This design was run with modified .lib files in place of the original ASAP7 PDK's. Gate delays, capacitances and power were changed (see the excerpt below), so these are not the results of the original ASAP7. The PDK's .lef, .gds and wire RC files are unchanged.

`src/rtl/traffic_light_display.sv`:
```
// Display side of the traffic light: resynchronises the controller's countdown and lamp code,
// converts the count to BCD with a sequential double-dabble engine and scans three 7-segment digits.
module traffic_light_display #(
  parameter int SCAN_DIV = 50000
) (
  input  logic       sys_clk,
  input  logic       sys_rst_p,
  input  logic [7:0] light_t,
  input  logic [2:0] light_ctrl,
  output logic [6:0] seg_n,
  output logic [2:0] dig_n,
  output logic       lamp_r,
  output logic       lamp_y,
  output logic       lamp_g,
  output logic       fault,
  output logic       busy
);

  localparam int PW = $clog2(SCAN_DIV);
  localparam logic [6:0] SEG_BLANK = 7'h7F;
  localparam logic [6:0] SEG_MINUS = 7'b0111111;

  typedef enum logic [1:0] {IDLE, SHIFT, COMMIT} conv_state_t;

  function automatic logic [6:0] seg_code(input logic [3:0] d);
    case (d)
      4'd0:    return 7'b1000000;
      4'd1:    return 7'b1111001;
      4'd2:    return 7'b0100100;
      4'd3:    return 7'b0110000;
      4'd4:    return 7'b0011001;
      4'd5:    return 7'b0010010;
      4'd6:    return 7'b0000010;
      4'd7:    return 7'b1111000;
      4'd8:    return 7'b0000000;
      4'd9:    return 7'b0010000;
      default: return SEG_BLANK;
    endcase
  endfunction

  function automatic logic [3:0] add3(input logic [3:0] n);
    return (n >= 4'd5) ? n + 4'd3 : n;
  endfunction

  logic [10:0]  s1, s2, s3;
  logic [1:0]   fill;
  logic [7:0]   acc_t;
  logic [2:0]   acc_ctrl;
  logic         valid;
  logic         stable, accept, in_legal;
  conv_state_t  state, state_next;
  logic [19:0]  shreg, shreg_next, dabbled;
  logic [2:0]   iter, iter_next;
  logic [3:0]   hund, tens, ones;
  logic [PW-1:0] presc;
  logic [1:0]   idx, idx_next;
  logic         wrap;
  logic [6:0]   seg_sel;

  // NOTE: all state flops use non-blocking assignments so every register samples pre-edge values.
  always_ff @(posedge sys_clk or posedge sys_rst_p) begin
    if (sys_rst_p) begin
      s1   <= '0;
      s2   <= '0;
      s3   <= '0;
      fill <= '0;
    end else begin
      s1 <= {light_t, light_ctrl};
      s2 <= s1;
      s3 <= s2;
      if (fill != 2'd2) fill <= fill + 2'd1;
    end
  end

  // The fill count keeps the all-zero reset contents of the pipeline from being accepted.
  assign stable   = (fill == 2'd2) && (s2 == s3);
  assign accept   = stable && (!valid || (s2 != {acc_t, acc_ctrl})) && (state == IDLE);
  assign in_legal = (s2[2:0] == 3'b001) || (s2[2:0] == 3'b010) || (s2[2:0] == 3'b100);

  always_ff @(posedge sys_clk or posedge sys_rst_p) begin
    if (sys_rst_p) begin
      acc_t    <= '0;
      acc_ctrl <= '0;
      valid    <= 1'b0;
      fault    <= 1'b0;
      lamp_r   <= 1'b0;
      lamp_y   <= 1'b0;
      lamp_g   <= 1'b0;
    end else if (accept) begin
      acc_t    <= s2[10:3];
      acc_ctrl <= s2[2:0];
      valid    <= 1'b1;
      fault    <= !in_legal;
      lamp_g   <= in_legal & s2[0];
      lamp_y   <= in_legal & s2[1];
      lamp_r   <= in_legal & s2[2];
    end
  end

  assign dabbled = {add3(shreg[19:16]), add3(shreg[15:12]), add3(shreg[11:8]), shreg[7:0]};

  // NOTE: every combinational output gets a default first so no path can infer a latch.
  always_comb begin
    state_next = state;
    shreg_next = shreg;
    iter_next  = iter;
    case (state)
      IDLE: begin
        if (accept) begin
          state_next = SHIFT;
          shreg_next = {12'b0, s2[10:3]};
          iter_next  = 3'd0;
        end
      end
      SHIFT: begin
        shreg_next = {dabbled[18:0], 1'b0};
        iter_next  = iter + 3'd1;
        if (iter == 3'd7) state_next = COMMIT;
      end
      COMMIT:  state_next = IDLE;
      default: state_next = IDLE;
    endcase
  end

  always_ff @(posedge sys_clk or posedge sys_rst_p) begin
    if (sys_rst_p) begin
      state <= IDLE;
      shreg <= '0;
      iter  <= '0;
      hund  <= '0;
      tens  <= '0;
      ones  <= '0;
    end else begin
      state <= state_next;
      shreg <= shreg_next;
      iter  <= iter_next;
      if (state == COMMIT) begin
        hund <= shreg[19:16];
        tens <= shreg[15:12];
        ones <= shreg[11:8];
      end
    end
  end

  assign busy     = (state == SHIFT);
  assign wrap     = (presc == PW'(SCAN_DIV - 1));
  assign idx_next = (idx == 2'd2) ? 2'd0 : idx + 2'd1;

  always_comb begin
    seg_sel = SEG_BLANK;
    case (idx_next)
      2'd0:    seg_sel = seg_code(ones);
      2'd1:    seg_sel = ((hund == 4'd0) && (tens == 4'd0)) ? SEG_BLANK : seg_code(tens);
      default: seg_sel = (hund == 4'd0) ? SEG_BLANK : seg_code(hund);
    endcase
    if (fault) seg_sel = SEG_MINUS;
  end

  // Segment and digit drives are registered and only change as the scan index advances.
  always_ff @(posedge sys_clk or posedge sys_rst_p) begin
    if (sys_rst_p) begin
      presc <= '0;
      idx   <= '0;
      seg_n <= SEG_BLANK;
      dig_n <= 3'b111;
    end else if (wrap) begin
      presc <= '0;
      idx   <= idx_next;
      if (valid) begin
        seg_n <= seg_sel;
        dig_n <= ~(3'b001 << idx_next);
      end else begin
        seg_n <= SEG_BLANK;
        dig_n <= 3'b111;
      end
    end else begin
      presc <= presc + 1'b1;
    end
  end

endmodule

```
`config.mk`:
```
export PLATFORM = asap7
export DESIGN_NAME = traffic_light_display
export DESIGN_NICKNAME = d
export VERILOG_FILES = /design/src/rtl/traffic_light_display.sv
export SDC_FILE = /design/constraint.sdc
export NUM_CORES = 1
export LEC_CHECK = 0
export BUFFER_PORTS_ARGS = -buffer_cell BUFx2_ASAP7_75t_R
export CAP_MARGIN = 20
export CORE_MARGIN = 2
export CORE_UTILIZATION = 30
export CORNER = TC
export DETAILED_ROUTE_END_ITERATION = 8
export SLEW_MARGIN = 20
export SYNTH_ARGS = -nofsm -noshare
export SYNTH_HDL_FRONTEND = slang
export SYNTH_SLANG_ARGS = --single-unit
export TC_NLDM_LIB_FILES = /design/modified/asap7sc7p5t_AO_RVT_TT_nldm_211120.lib /design/modified/asap7sc7p5t_INVBUF_RVT_TT_nldm_220122.lib /design/modified/asap7sc7p5t_OA_RVT_TT_nldm_211120.lib /design/modified/asap7sc7p5t_SIMPLE_RVT_TT_nldm_211120.lib /design/modified/asap7sc7p5t_SEQ_RVT_TT_nldm_220123.lib
```
`constraint.sdc`:
```
# times in ps, capacitances in fF
create_clock -name sys_clk -period 1110 [get_ports sys_clk]
set_clock_uncertainty 10 [all_clocks]
set_input_delay 55.5 -clock sys_clk [delete_from_list [all_inputs] [get_ports sys_clk]]
set_output_delay 55.5 -clock sys_clk [all_outputs]
set_load 5 [all_outputs]
```
`asap7_excerpts/config.mk`:
```
# From asap7/config.mk (excerpt)
# A value set with ?= is a default, which the design's own settings replace.
export DONT_USE_CELLS          = *x1p*_ASAP7* *xp*_ASAP7*
export DONT_USE_CELLS          += SDF* ICG*
export PLACE_DENSITY ?= 0.60
export MIN_ROUTING_LAYER       ?= M2
export MIN_CLK_ROUTING_LAYER   ?= M4
export MAX_ROUTING_LAYER       ?= M7
```
`asap7_excerpts/tech.lef`:
```
# From asap7/lef/asap7_tech_1x_201209.lef (excerpt)
LAYER M1
  TYPE ROUTING ;
  DIRECTION VERTICAL ;
  PITCH 0.036 ;
  WIDTH 0.018 ;
END M1
LAYER M2
  TYPE ROUTING ;
  DIRECTION HORIZONTAL ;
  WIDTH 0.018 ;
  PITCH 0.045 0.036 ;
END M2
LAYER M3
  TYPE ROUTING ;
  DIRECTION VERTICAL ;
  PITCH 0.036 ;
  WIDTH 0.018 ;
END M3
LAYER M4
  TYPE ROUTING ;
  DIRECTION HORIZONTAL ;
  PITCH 0.048 ;
  WIDTH 0.024 ;
END M4
LAYER M5
  TYPE ROUTING ;
  DIRECTION VERTICAL ;
  PITCH 0.048 ;
  WIDTH 0.024 ;
END M5
LAYER M6
  TYPE ROUTING ;
  DIRECTION HORIZONTAL ;
  PITCH 0.064 ;
  WIDTH 0.032 ;
END M6
LAYER M7
  TYPE ROUTING ;
  DIRECTION VERTICAL ;
  PITCH 0.064 ;
  WIDTH 0.032 ;
  TYPE ROUTING ;
  DIRECTION VERTICAL ;
END M7
# From asap7/lef/asap7sc7p5t_28_R_1x_220121a.lef (excerpt)
SITE asap7sc7p5t
  CLASS CORE ;
  SIZE 0.054 BY 0.270 ;
END asap7sc7p5t
```
`asap7_excerpts/setRC.tcl`:
```
# From asap7/setRC.tcl (excerpt)
# Resistance in kohm and capacitance in fF, per um of wire. Final timing uses extracted values instead.
set_layer_rc -layer M2 -resistance 4.62311E-02 -capacitance 1.84542E-01
set_layer_rc -layer M3 -resistance 3.63251E-02 -capacitance 1.53955E-01
set_layer_rc -layer M4 -resistance 2.03083E-02 -capacitance 1.89434E-01
set_layer_rc -layer M5 -resistance 1.93005E-02 -capacitance 1.71593E-01
set_layer_rc -layer M6 -resistance 1.18619E-02 -capacitance 1.76146E-01
set_layer_rc -layer M7 -resistance 1.25311E-02 -capacitance 1.47030E-01
set_wire_rc -signal -resistance 3.23151E-02 -capacitance 1.73323E-01
set_wire_rc -clock -resistance 5.13971E-02 -capacitance 1.44549E-01
```
`asap7_excerpts/modified/cells.lib`:
```
/* modified .lib (not the original values) */
/* Excerpt of the modified library that the flow read. Cells: for some kinds of gate, the type with
   the most instances after synthesis. Some cells of the worst setup path after synthesis are
   included. Some of that path's arcs have their delay table, with only the index points near the
   path's slews and loads. Further tables are examples, with their first few index points only.
   Units and nominal conditions, the same in each file, are given once. Everything else is left out.
   */
/* /design/modified/asap7sc7p5t_AO_RVT_TT_nldm_211120.lib (modified) */
library (asap7sc7p5t_AO_RVT_TT_nldm_211120) {
  delay_model : table_lookup;
  capacitive_load_unit (1,ff);
  leakage_power_unit : "1pW";
  time_unit : "1ps";
  voltage_unit : "1V";
  nom_voltage : 0.7;
  lu_table_template (delay_template_7x7_x1) {
    variable_1 : input_net_transition;
    variable_2 : total_output_net_capacitance;
  }
  cell (AO21x1_ASAP7_75t_R) {
    area : 0.08748;
    leakage_power () {
      value : 53.3865;
    }
    pin (Y) {
      direction : output;
      function : "(A1 * A2) + (B)";
      max_capacitance : 46.08;
    }
    pin (A1) {
      direction : input;
      capacitance : 0.750634;
    }
    pin (A2) {
      direction : input;
      capacitance : 0.769527;
    }
    pin (B) {
      direction : input;
      capacitance : 0.770495;
    }
  }
  cell (AO21x2_ASAP7_75t_R) {
    area : 0.10206;
    pin (Y) {
      direction : output;
      function : "(A1 * A2) + (B)";
      max_capacitance : 92.16;
      timing () {
        related_pin : "A2";
        timing_sense : positive_unate;
        timing_type : combinational;
        cell_rise (delay_template_7x7_x1) {
          index_1 ("20, 40");
          index_2 ("1.44, 2.88");
          values ( \
            "28.3573, 32.5919", \
            "34.4616, 38.6909" \
          );
        }
      }
    }
    pin (A1) {
      direction : input;
      capacitance : 0.751058;
    }
    pin (A2) {
      direction : input;
      capacitance : 0.77193;
    }
    pin (B) {
      direction : input;
      capacitance : 0.772802;
    }
  }
}
/* /design/modified/asap7sc7p5t_INVBUF_RVT_TT_nldm_220122.lib (modified) */
library (asap7sc7p5t_INVBUF_RVT_TT_nldm_211120) {
  lu_table_template (delay_template_7x7_x1) {
    variable_1 : input_net_transition;
    variable_2 : total_output_net_capacitance;
  }
  power_lut_template (power_template_7x7_x1) {
    variable_1 : input_transition_time;
    variable_2 : total_output_net_capacitance;
  }
  cell (BUFx2_ASAP7_75t_R) {
    area : 0.0729;
    leakage_power () {
      value : 91.4054;
    }
    pin (Y) {
      direction : output;
      function : "A";
      max_capacitance : 92.16;
      timing () {
        related_pin : "A";
        timing_sense : positive_unate;
        timing_type : combinational;
        cell_rise (delay_template_7x7_x1) {
          index_1 ("5, 10");
          index_2 ("1.44, 2.88");
          values ( \
            "23.8233, 28.4876", \
            "26.3241, 30.8904" \
          );
        }
      }
    }
    pin (A) {
      direction : input;
      capacitance : 0.641135;
    }
  }
  cell (INVx1_ASAP7_75t_R) {
    area : 0.04374;
    leakage_power () {
      value : 25.5794;
    }
    pin (Y) {
      direction : output;
      function : "!A";
      max_capacitance : 46.08;
      timing () {
        related_pin : "A";
        timing_sense : negative_unate;
        timing_type : combinational;
        cell_rise (delay_template_7x7_x1) {
          index_1 ("20, 40, 80");
          index_2 ("0.72, 1.44");
          values ( \
            "18.5491, 24.4298", \
            "25.1038, 33.1178", \
            "33.7341, 44.9973" \
          );
        }
      }
      internal_power () {
        related_pin : "A";
        rise_power (power_template_7x7_x1) {
          index_1 ("5, 10");
          index_2 ("0.72, 1.44");
          values ( \
            "0.128871, 0.132242", \
            "0.123211, 0.126392" \
          );
        }
      }
    }
    pin (A) {
      direction : input;
      capacitance : 0.781109;
    }
  }
}
/* /design/modified/asap7sc7p5t_OA_RVT_TT_nldm_211120.lib (modified) */
library (asap7sc7p5t_OA_RVT_TT_nldm_211120) {
  lu_table_template (delay_template_7x7_x1) {
    variable_1 : input_net_transition;
    variable_2 : total_output_net_capacitance;
  }
  power_lut_template (power_template_7x7_x1) {
    variable_1 : input_transition_time;
    variable_2 : total_output_net_capacitance;
  }
  cell (OA21x2_ASAP7_75t_R) {
    area : 0.10206;
    leakage_power () {
      value : 133.367;
    }
    pin (Y) {
      direction : output;
      function : "(A1 * B) + (A2 * B)";
      max_capacitance : 92.16;
      timing () {
        related_pin : "A1";
        timing_sense : positive_unate;
        timing_type : combinational;
        cell_rise (delay_template_7x7_x1) {
          index_1 ("5, 10, 20");
          index_2 ("1.44, 2.88");
          values ( \
            "22.297, 26.1955", \
            "23.9047, 27.8005", \
            "27.404, 31.2406" \
          );
        }
      }
      internal_power () {
        related_pin : "B";
        when : "(!A1 * A2)";
        rise_power (power_template_7x7_x1) {
          index_1 ("5, 10, 20");
          index_2 ("1.44, 2.88, 5.76");
          values ( \
            "0.102979, 0.107956, 0.113005", \
            "0.100784, 0.10561, 0.110788", \
            "0.0983028, 0.100537, 0.106161" \
          );
        }
      }
    }
    pin (A1) {
      direction : input;
      capacitance : 0.732183;
    }
    pin (A2) {
      direction : input;
      capacitance : 0.772056;
    }
    pin (B) {
      direction : input;
      capacitance : 0.755903;
    }
  }
}
/* /design/modified/asap7sc7p5t_SIMPLE_RVT_TT_nldm_211120.lib (modified) */
library (asap7sc7p5t_SIMPLE_RVT_TT_nldm_211120) {
  lu_table_template (delay_template_7x7_x1) {
    variable_1 : input_net_transition;
    variable_2 : total_output_net_capacitance;
  }
  cell (AND3x1_ASAP7_75t_R) {
    area : 0.08748;
    leakage_power () {
      value : 59.4484;
    }
    pin (Y) {
      direction : output;
      function : "(A * B * C)";
      max_capacitance : 46.08;
      timing () {
        related_pin : "A";
        timing_sense : positive_unate;
        timing_type : combinational;
        cell_rise (delay_template_7x7_x1) {
          index_1 ("5, 10, 20");
          index_2 ("0.72, 1.44");
          values ( \
            "28.4742, 33.3913", \
            "30.1587, 35.1373", \
            "33.8846, 38.7201" \
          );
        }
      }
    }
    pin (A) {
      direction : input;
      capacitance : 0.701808;
    }
    pin (B) {
      direction : input;
      capacitance : 0.658088;
    }
    pin (C) {
      direction : input;
      capacitance : 0.657225;
    }
  }
  cell (NAND2x1_ASAP7_75t_R) {
    area : 0.08748;
    leakage_power () {
      value : 75.7255;
    }
    pin (Y) {
      direction : output;
      function : "(!A) + (!B)";
      max_capacitance : 46.08;
      timing () {
        related_pin : "A";
        timing_sense : negative_unate;
        timing_type : combinational;
        cell_rise (delay_template_7x7_x1) {
          index_1 ("5, 10");
          index_2 ("0.72, 1.44, 2.88");
          values ( \
            "18.1599, 23.3473, 33.4649", \
            "21.1619, 26.5195, 36.6033" \
          );
        }
      }
    }
    pin (A) {
      direction : input;
      capacitance : 1.28724;
    }
    pin (B) {
      direction : input;
      capacitance : 1.28743;
    }
  }
  cell (NOR2x1_ASAP7_75t_R) {
    area : 0.08748;
    leakage_power () {
      value : 49.2377;
    }
    pin (Y) {
      direction : output;
      function : "(!A * !B)";
      max_capacitance : 46.08;
      timing () {
        related_pin : "A";
        timing_sense : negative_unate;
        timing_type : combinational;
        cell_rise (delay_template_7x7_x1) {
          index_1 ("5, 10, 20");
          index_2 ("0.72, 1.44");
          values ( \
            "10.6356, 13.8507", \
            "12.3586, 15.5991", \
            "15.0944, 18.7002" \
          );
        }
      }
    }
    pin (A) {
      direction : input;
      capacitance : 1.1015;
    }
    pin (B) {
      direction : input;
      capacitance : 1.1189;
    }
  }
  cell (OR3x1_ASAP7_75t_R) {
    area : 0.08748;
    leakage_power () {
      value : 39.5146;
    }
    pin (Y) {
      direction : output;
      function : "(A) + (B) + (C)";
      max_capacitance : 46.08;
      timing () {
        related_pin : "C";
        timing_sense : positive_unate;
        timing_type : combinational;
        cell_fall (delay_template_7x7_x1) {
          index_1 ("20, 40, 80, 160");
          index_2 ("0.72, 1.44, 2.88");
          values ( \
            "41.4461, 46.2232, 54.1043", \
            "46.351, 51.1752, 59.1108", \
            "53.3742, 58.4034, 66.6145", \
            "63.7696, 69.1464, 77.8111" \
          );
        }
      }
    }
    pin (A) {
      direction : input;
      capacitance : 0.680235;
    }
    pin (B) {
      direction : input;
      capacitance : 0.636021;
    }
    pin (C) {
      direction : input;
      capacitance : 0.63635;
    }
  }
  cell (TIEHIx1_ASAP7_75t_R) {
    area : 0.04374;
    leakage_power () {
      value : 0.359502;
    }
    pin (H) {
      direction : output;
      function : "1";
    }
  }
  cell (XOR2x2_ASAP7_75t_R) {
    area : 0.16038;
    leakage_power () {
      value : 155.542;
    }
    pin (Y) {
      direction : output;
      function : "(A * !B) + (!A * B)";
      max_capacitance : 92.16;
      timing () {
        related_pin : "A";
        timing_sense : positive_unate;
        timing_type : combinational;
        when : "!B";
        cell_rise (delay_template_7x7_x1) {
          index_1 ("5, 10, 20");
          index_2 ("1.44, 2.88, 5.76");
          values ( \
            "23.0693, 26.9818, 33.6871", \
            "24.2774, 28.1872, 34.8924", \
            "26.5175, 30.409, 37.0908" \
          );
        }
      }
    }
    pin (A) {
      direction : input;
      capacitance : 1.32601;
    }
    pin (B) {
      direction : input;
      capacitance : 1.39972;
    }
  }
}
/* /design/modified/asap7sc7p5t_SEQ_RVT_TT_nldm_220123.lib (modified) */
library (asap7sc7p5t_SEQ_RVT_TT_nldm_220123) {
  lu_table_template (delay_template_7x7) {
    variable_1 : input_net_transition;
    variable_2 : total_output_net_capacitance;
  }
  power_lut_template (passive_power_template_7x1) {
    variable_1 : input_transition_time;
  }
  cell (DFFASRHQNx1_ASAP7_75t_R) {
    area : 0.37908;
    leakage_power () {
      value : 245.272;
    }
    pin (QN) {
      direction : output;
      function : "IQN";
      max_capacitance : 46.08;
      timing () {
        related_pin : "CLK";
        timing_sense : non_unate;
        timing_type : rising_edge;
        cell_fall (delay_template_7x7) {
          index_1 ("5, 10");
          index_2 ("1.44, 2.88, 5.76, 11.52");
          values ( \
            "102.314, 118.3, 141.936, 179.978", \
            "105.35, 121.344, 144.979, 183.029" \
          );
        }
      }
    }
    pin (CLK) {
      direction : input;
      capacitance : 0.490673;
      internal_power () {
        when : "(!D * !RESETN * !SETN * !QN)";
        rise_power (passive_power_template_7x1) {
          index_1 ("5, 10");
          values ( \
            "0.18157, 0.179593" \
          );
        }
      }
    }
    pin (D) {
      direction : input;
      capacitance : 0.59538;
    }
    pin (RESETN) {
      direction : input;
      capacitance : 0.784177;
    }
    pin (SETN) {
      direction : input;
      capacitance : 1.14422;
    }
    ff (IQN,IQNN) {
      clear : "!SETN";
      clocked_on : "CLK";
      next_state : "!D";
      preset : "!RESETN";
    }
  }
}
```
Results with the modified .lib:
# Yosys cells after proc, flatten, opt, wreduce, memory -nomap -nowiden
# Memories as Yosys holds them, arrays and structs flattened.
# Index checks and enable logic that the tools add are counted.
# W data, S select, Z words.
# word_totals
word_cells	88
inputBits	13
rom_bits	336
out_inout_bits	15
mem_count	3
register_bits	116
# classes
n_bitwise	4
mux	18
eq_ne	15
n_addsub	7
shifts	1
n_lt_le_gt_ge	3
n_reduce_logical	16
# mem_list
memory	depth	width	read_ports	rd_clocked_by_memory_dff	write_ports	line	source
(name not given)	16	7	1	0	0	26	case (d)
(name not given)	16	7	1	0	0	26	
(name not given)	16	7	1	0	0	26	
# op_table
op	n
$pmux W20 S2	1
$mux W7	4
$mux W20	1
$add A16 B1 Y16 const B	1
$eq A16 B16 Y1 const B	1
$mux W16	1
$pmux W7 S2	1
$ge A4 B3 Y1 const B	3
$eq A11 B11 Y1	1
$ne A11 B11 Y1	1
$mux W3	3
$add A4 B2 Y4 const B	2
$logic_not A4 Y1	2
$mux W4	2
$eq A2 B2 Y1 const B	3
$eq A3 B3 Y1 const B	2
$mux W2	3
$pmux W3 S2	1
$add A2 B1 Y2 const B	2
$eq A2 B1 Y1 const B	2
$logic_and A1 B1 Y1	4
$logic_not A2 Y1	2
$ne A2 B2 Y1 const B	2
$pmux W2 S2	1
12 further kinds	18

# Longest topological paths before layout
# logic_depth
ltp_word	6
mapped_depth	9
depth_no_buf	6

# Worst setup path before layout
# No wires, ideal clock.
# synth_timing
kind	register to register
startpoint	register presc[0]
endpoint	register presc[15]
synth_period_minus_slack_ps	559.2
path_stages_with_launch	7
setup_slack_ps	550.8
arrival_time_ps	514.8
setup_time_ps	34.4
path_buffers	0
required_ps	1065.6
cell_sequence	DFFASRHQNx1 > OR5x2 > OR5x2 > OR4x1 > OR3x1 > INVx1 > AO21x2
# synth_via
elab_chain_len	2
word_cells_on_any_way	3
cone_classes	1 x add/sub; 1 x eq/ne; 1 x mux
# synth_rtl
element	line	source
start, declared	55	logic [PW-1:0] presc;
start signal, assigned	177	presc <= presc + 1'b1;
$add A16 B1 Y16 or $eq A16 B16 Y1 (tied branches)	177, 146	
$mux W16 (*)	166	end else if (wrap) begin
# Every way passes the cells marked *; elsewhere a longest branch is shown, timed or not.
# A chain may end at the register's enable or synchronous reset.

# Worst setup path in the final report
# layout_timing
startpoint	register state[0]
endpoint	output port busy
# layout_via
elab_chain_len	1
# layout_rtl
element	line	source
start, declared	51	conv_state_t state, state_next;
start signal, assigned	134	state <= state_next;
$eq A2 B1 Y1	145	assign busy = (state == SHIFT);
end, declared	16	output logic busy
# Every way passes these cells.

# Use of the excerpt's cells after synthesis
# synth_cells_by_type
cell	n	area_um2
DFFASRHQNx1	116	43.973
INVx1	78	3.412
OA21x2	36	3.674
NAND2x1	34	2.974
AO21x1	33	2.887
AND3x1	30	2.624
OR3x1	29	2.537
BUFx2	24	1.750
XOR2x2	21	3.368
NOR2x1	7	0.612
AO21x2	2	0.204
TIEHIx1	1	0.044
other types (25)	120	14.740
total	531	82.800

# Slew, load and delay along the worst setup path after synthesis
# No wires, ideal clock.
# synth_path_start
kind	register to register
launch_clk_at_ps	0.0
# synth_arcs
cell	arc	edge_in_out	input_slew_ps	load_cap_fF	arc_delay_ps	t_out_ps
DFFASRHQNx1	CLK->QN	rise->fall	0.0	5.32	135.3	135.3
OR5x2	A->Y	fall->fall	94.4	4.51	104.4	239.7
OR5x2	E->Y	fall->fall	43.3	4.58	96.2	335.9
OR4x1	D->Y	fall->fall	43.4	3.28	73.9	409.8
OR3x1	C->Y	fall->fall	43.7	2.06	55.3	465.1
INVx1	A->Y	fall->rise	30.0	0.77	22.3	487.5
AO21x2	A2->Y	rise->rise	24.7	0.60	27.3	514.8
# synth_path_end
arrival_time_ps	514.8
required_ps	1065.6
setup_slack_ps	550.8

Results with the modified .lib:
==> impl_metrics.tcl <==
set metrics [dict create \
    power.total_mw 0.225 \
    ant_nets 0 \
    io_pins 28 \
    yosysWarningCount 1 \
    drc 0 \
    post_dp_cell_area_um2 91.4 \
    grtUsageTotal 0.0414 \
    vias_per_cell 6.25 \
    rsz0062_at_grt "no" \
    syn_inst 531 \
    antenna_cells 0 \
    cts_tree "done" \
    p_leak_nw 50.3 \
    clk_latency_ps 129 \
    final_cells 845 \
    ir_drop_mv 0.936 \
    final_util 0.374 \
    wl_per_cell_um 1.67 \
    final_area_um2 100 \
    pre_cts_slack_ps 353 \
    m2_length_um 624 \
    ys_seq_area_frac 0.531 \
    overflow 0 \
    synth_most_common_cell "DFFASRHQNx1" \
    synth_area_leaders "DFFASRHQNx1, OA21x2, INVx1" \
    synth_cell_type_count 37 \
    synth_area_um2 82.8 \
    drv_slew 0 \
    hold_ws_ps 5.09 \
    fin_ws_ps 329 \
    holdCritPathClass "in2async" \
    cts_root_buf "BUFx4" \
    synth_top_cells_by_count "DFFASRHQNx1, INVx1, OA21x2, NAND2x1, AO21x1" \
    max_freq_ghz 1.28 \
    cts_setup_buffers 0 \
    dr_total_vias 5284 \
    crit_arrival_ps 716 \
    numClockSinks 116 \
    drt_pass1_iterations 4 \
    synth_seq_cells 116 \
    layout.nets 726 \
    htreeDepth 4 \
    dp.cells 766 \
    hold_buffers 48 \
    area_growth_pct 20.8 \
    coreArea_um2 268 \
    synth-async-reset-ratio 1.00 \
    status "complete, no violations" \
    hold_viol 0 \
    tightest_slew_ps 226 \
    portBuffers 27 \
    start_kind "register" \
    clock_path_buffers 2 \
    period_share 0.704 \
    crit_type "reg2out" \
    slew_headroom 0.295 \
    cp_max_fo 26 \
    dieHeight_um 20.6 \
    cts.repair.resized 0 \
    first_iter_violations 130 \
    rows 60 \
    finalCriticalPeriod_ps 781 \
    end_kind "primary output" \
    start_util 0.309 \
    fillers 1308 \
    maxCapViolCount 0 \
    hpwlAfterDp_um 965 \
    avgSynthCellArea_um2 0.156 \
    dieArea_um2 425 \
    grt_pass1_vias 4771 \
    m3_length_um 678 \
    cts_buffers 17 \
    drive_gt1_frac 0.292 \
    yosys.area.top_type_share 0.531 \
    setup_viol 0 \
    finalWirelength_mm 1.41 \
    required_ps 1045 \
    die_w_um 20.6 \
    grt_pass1_wl_mm 2.35 \
    tns_ps 0 \
    powerDensity_nw_per_um2 2250 \
    grt_max_degree 89 \
    gp_congestion 0.524 \
    synth_largest_area_cell "DFFASRHQNx1" \
    ys.flop_type "DFFASRHQNx1" \
    m4_length_um 83 \
    path_clk_slew_ps 21 \
]
-- layout make-up --
| type | count | area [um2] | area share |
|---|---|---|---|
| inverters | 78 | 3.47 | 0.0347 |
| multi-input cells | 306 | 33.1 | 0.331 |
| flip-flops and latches | 116 | 44.0 | 0.439 |
| well taps | 120 | 3.50 | 0.0350 |
| clock inverters | 5 | 0.379 | 0.00379 |
| clock buffers | 26 | 4.78 | 0.0478 |
| tie cells | 116 | 5.07 | 0.0507 |
| repair buffers | 78 | 5.79 | 0.0578 |
-- logic make-up after synthesis --
kind of cell           after synthesis  synth area share
other                                1          0.000528
XOR/XNOR                            31            0.0600
AND/OR/NAND/NOR                    142             0.158
flip-flops                         116             0.531
AO/OA/AOI/OAI                      133             0.182
buffers and inverters              108            0.0687
-- power breakdown --
part           total [mW]  internal [mW]  switching (mW)
Combinational      0.0277         0.0116          0.0161
Sequential         0.0713         0.0621         0.00917
Clock               0.126         0.0705          0.0556
Total               0.225          0.144          0.0809
-- worst paths after layout --
path / start / to / slack (ps) / cells after the start
setup / recovery: state[0] / busy / 329 / 5
setup reg to reg: state[1] / shreg[11] / 352 / 6
max in group asynchronous: sys_rst_p / shreg[5] / 939 / 6
min in group sys_clk: light_t[3] / s1[6] / 8 / 5
hold / removal: sys_rst_p / dig_n[2] / 5 / 5
hold reg to reg: s1[0] / s2[0] / 73 / 1
-- per-layer routing --
metal / part of all wire / up-vias / global-route usage
M1: - / 2043 / -
M2: 0.44 / 3034 / 0.100
M3: 0.48 / 179 / 0.0771
M4: 0.059 / 28 / 0.0153
M5: 0.017 / 0 / 0.0102
M6: 0 / 0 / 0
M7: 0 / - / 0
-- layout by cell type, fill, tap and decap left out, types with 3 or more instances in the layout --
cell         synthesis  layout
BUFx2               24      78
TIEHIx1              1     116
AOI21x1              7       7
OAI22x1              5       5
INVx1               78      76
DFFASRHQNx1        116     116
OR3x1               29      29
OA211x2              7       7
AO32x1               6       6
OA21x2              36      36
AO21x1              33      33
XNOR2x2             10      10
AND4x1               6       6
OAI21x1             14      14
OA22x2               3       3
NOR2x1               7       7
OR4x1                7       7
AND2x2              14      14
BUFx10               0      21
XOR2x2              21      21
NAND2x1             34      34
AND5x1               6       6
AOI22x1              4       4
AO22x1               4       4
INVx3                0       4
AOI211x1             8       8
AND3x1              30      30
-- critical path, cell delays in order, from the launching register on --
cell,delay [ps]
DFFASRHQNx1,129
INVx1,98
NAND2x1,65
BUFx3,84
INVx2,115
BUFx2,83
-- state kept, by name, indices dropped and copies added, names as in the netlist, 7 cells and up --
name	cells
acc_t	8
presc	16
s1	11
s2	11
s3	11
seg_n	7
shreg	20
Power figures use the tool's default switching activity.
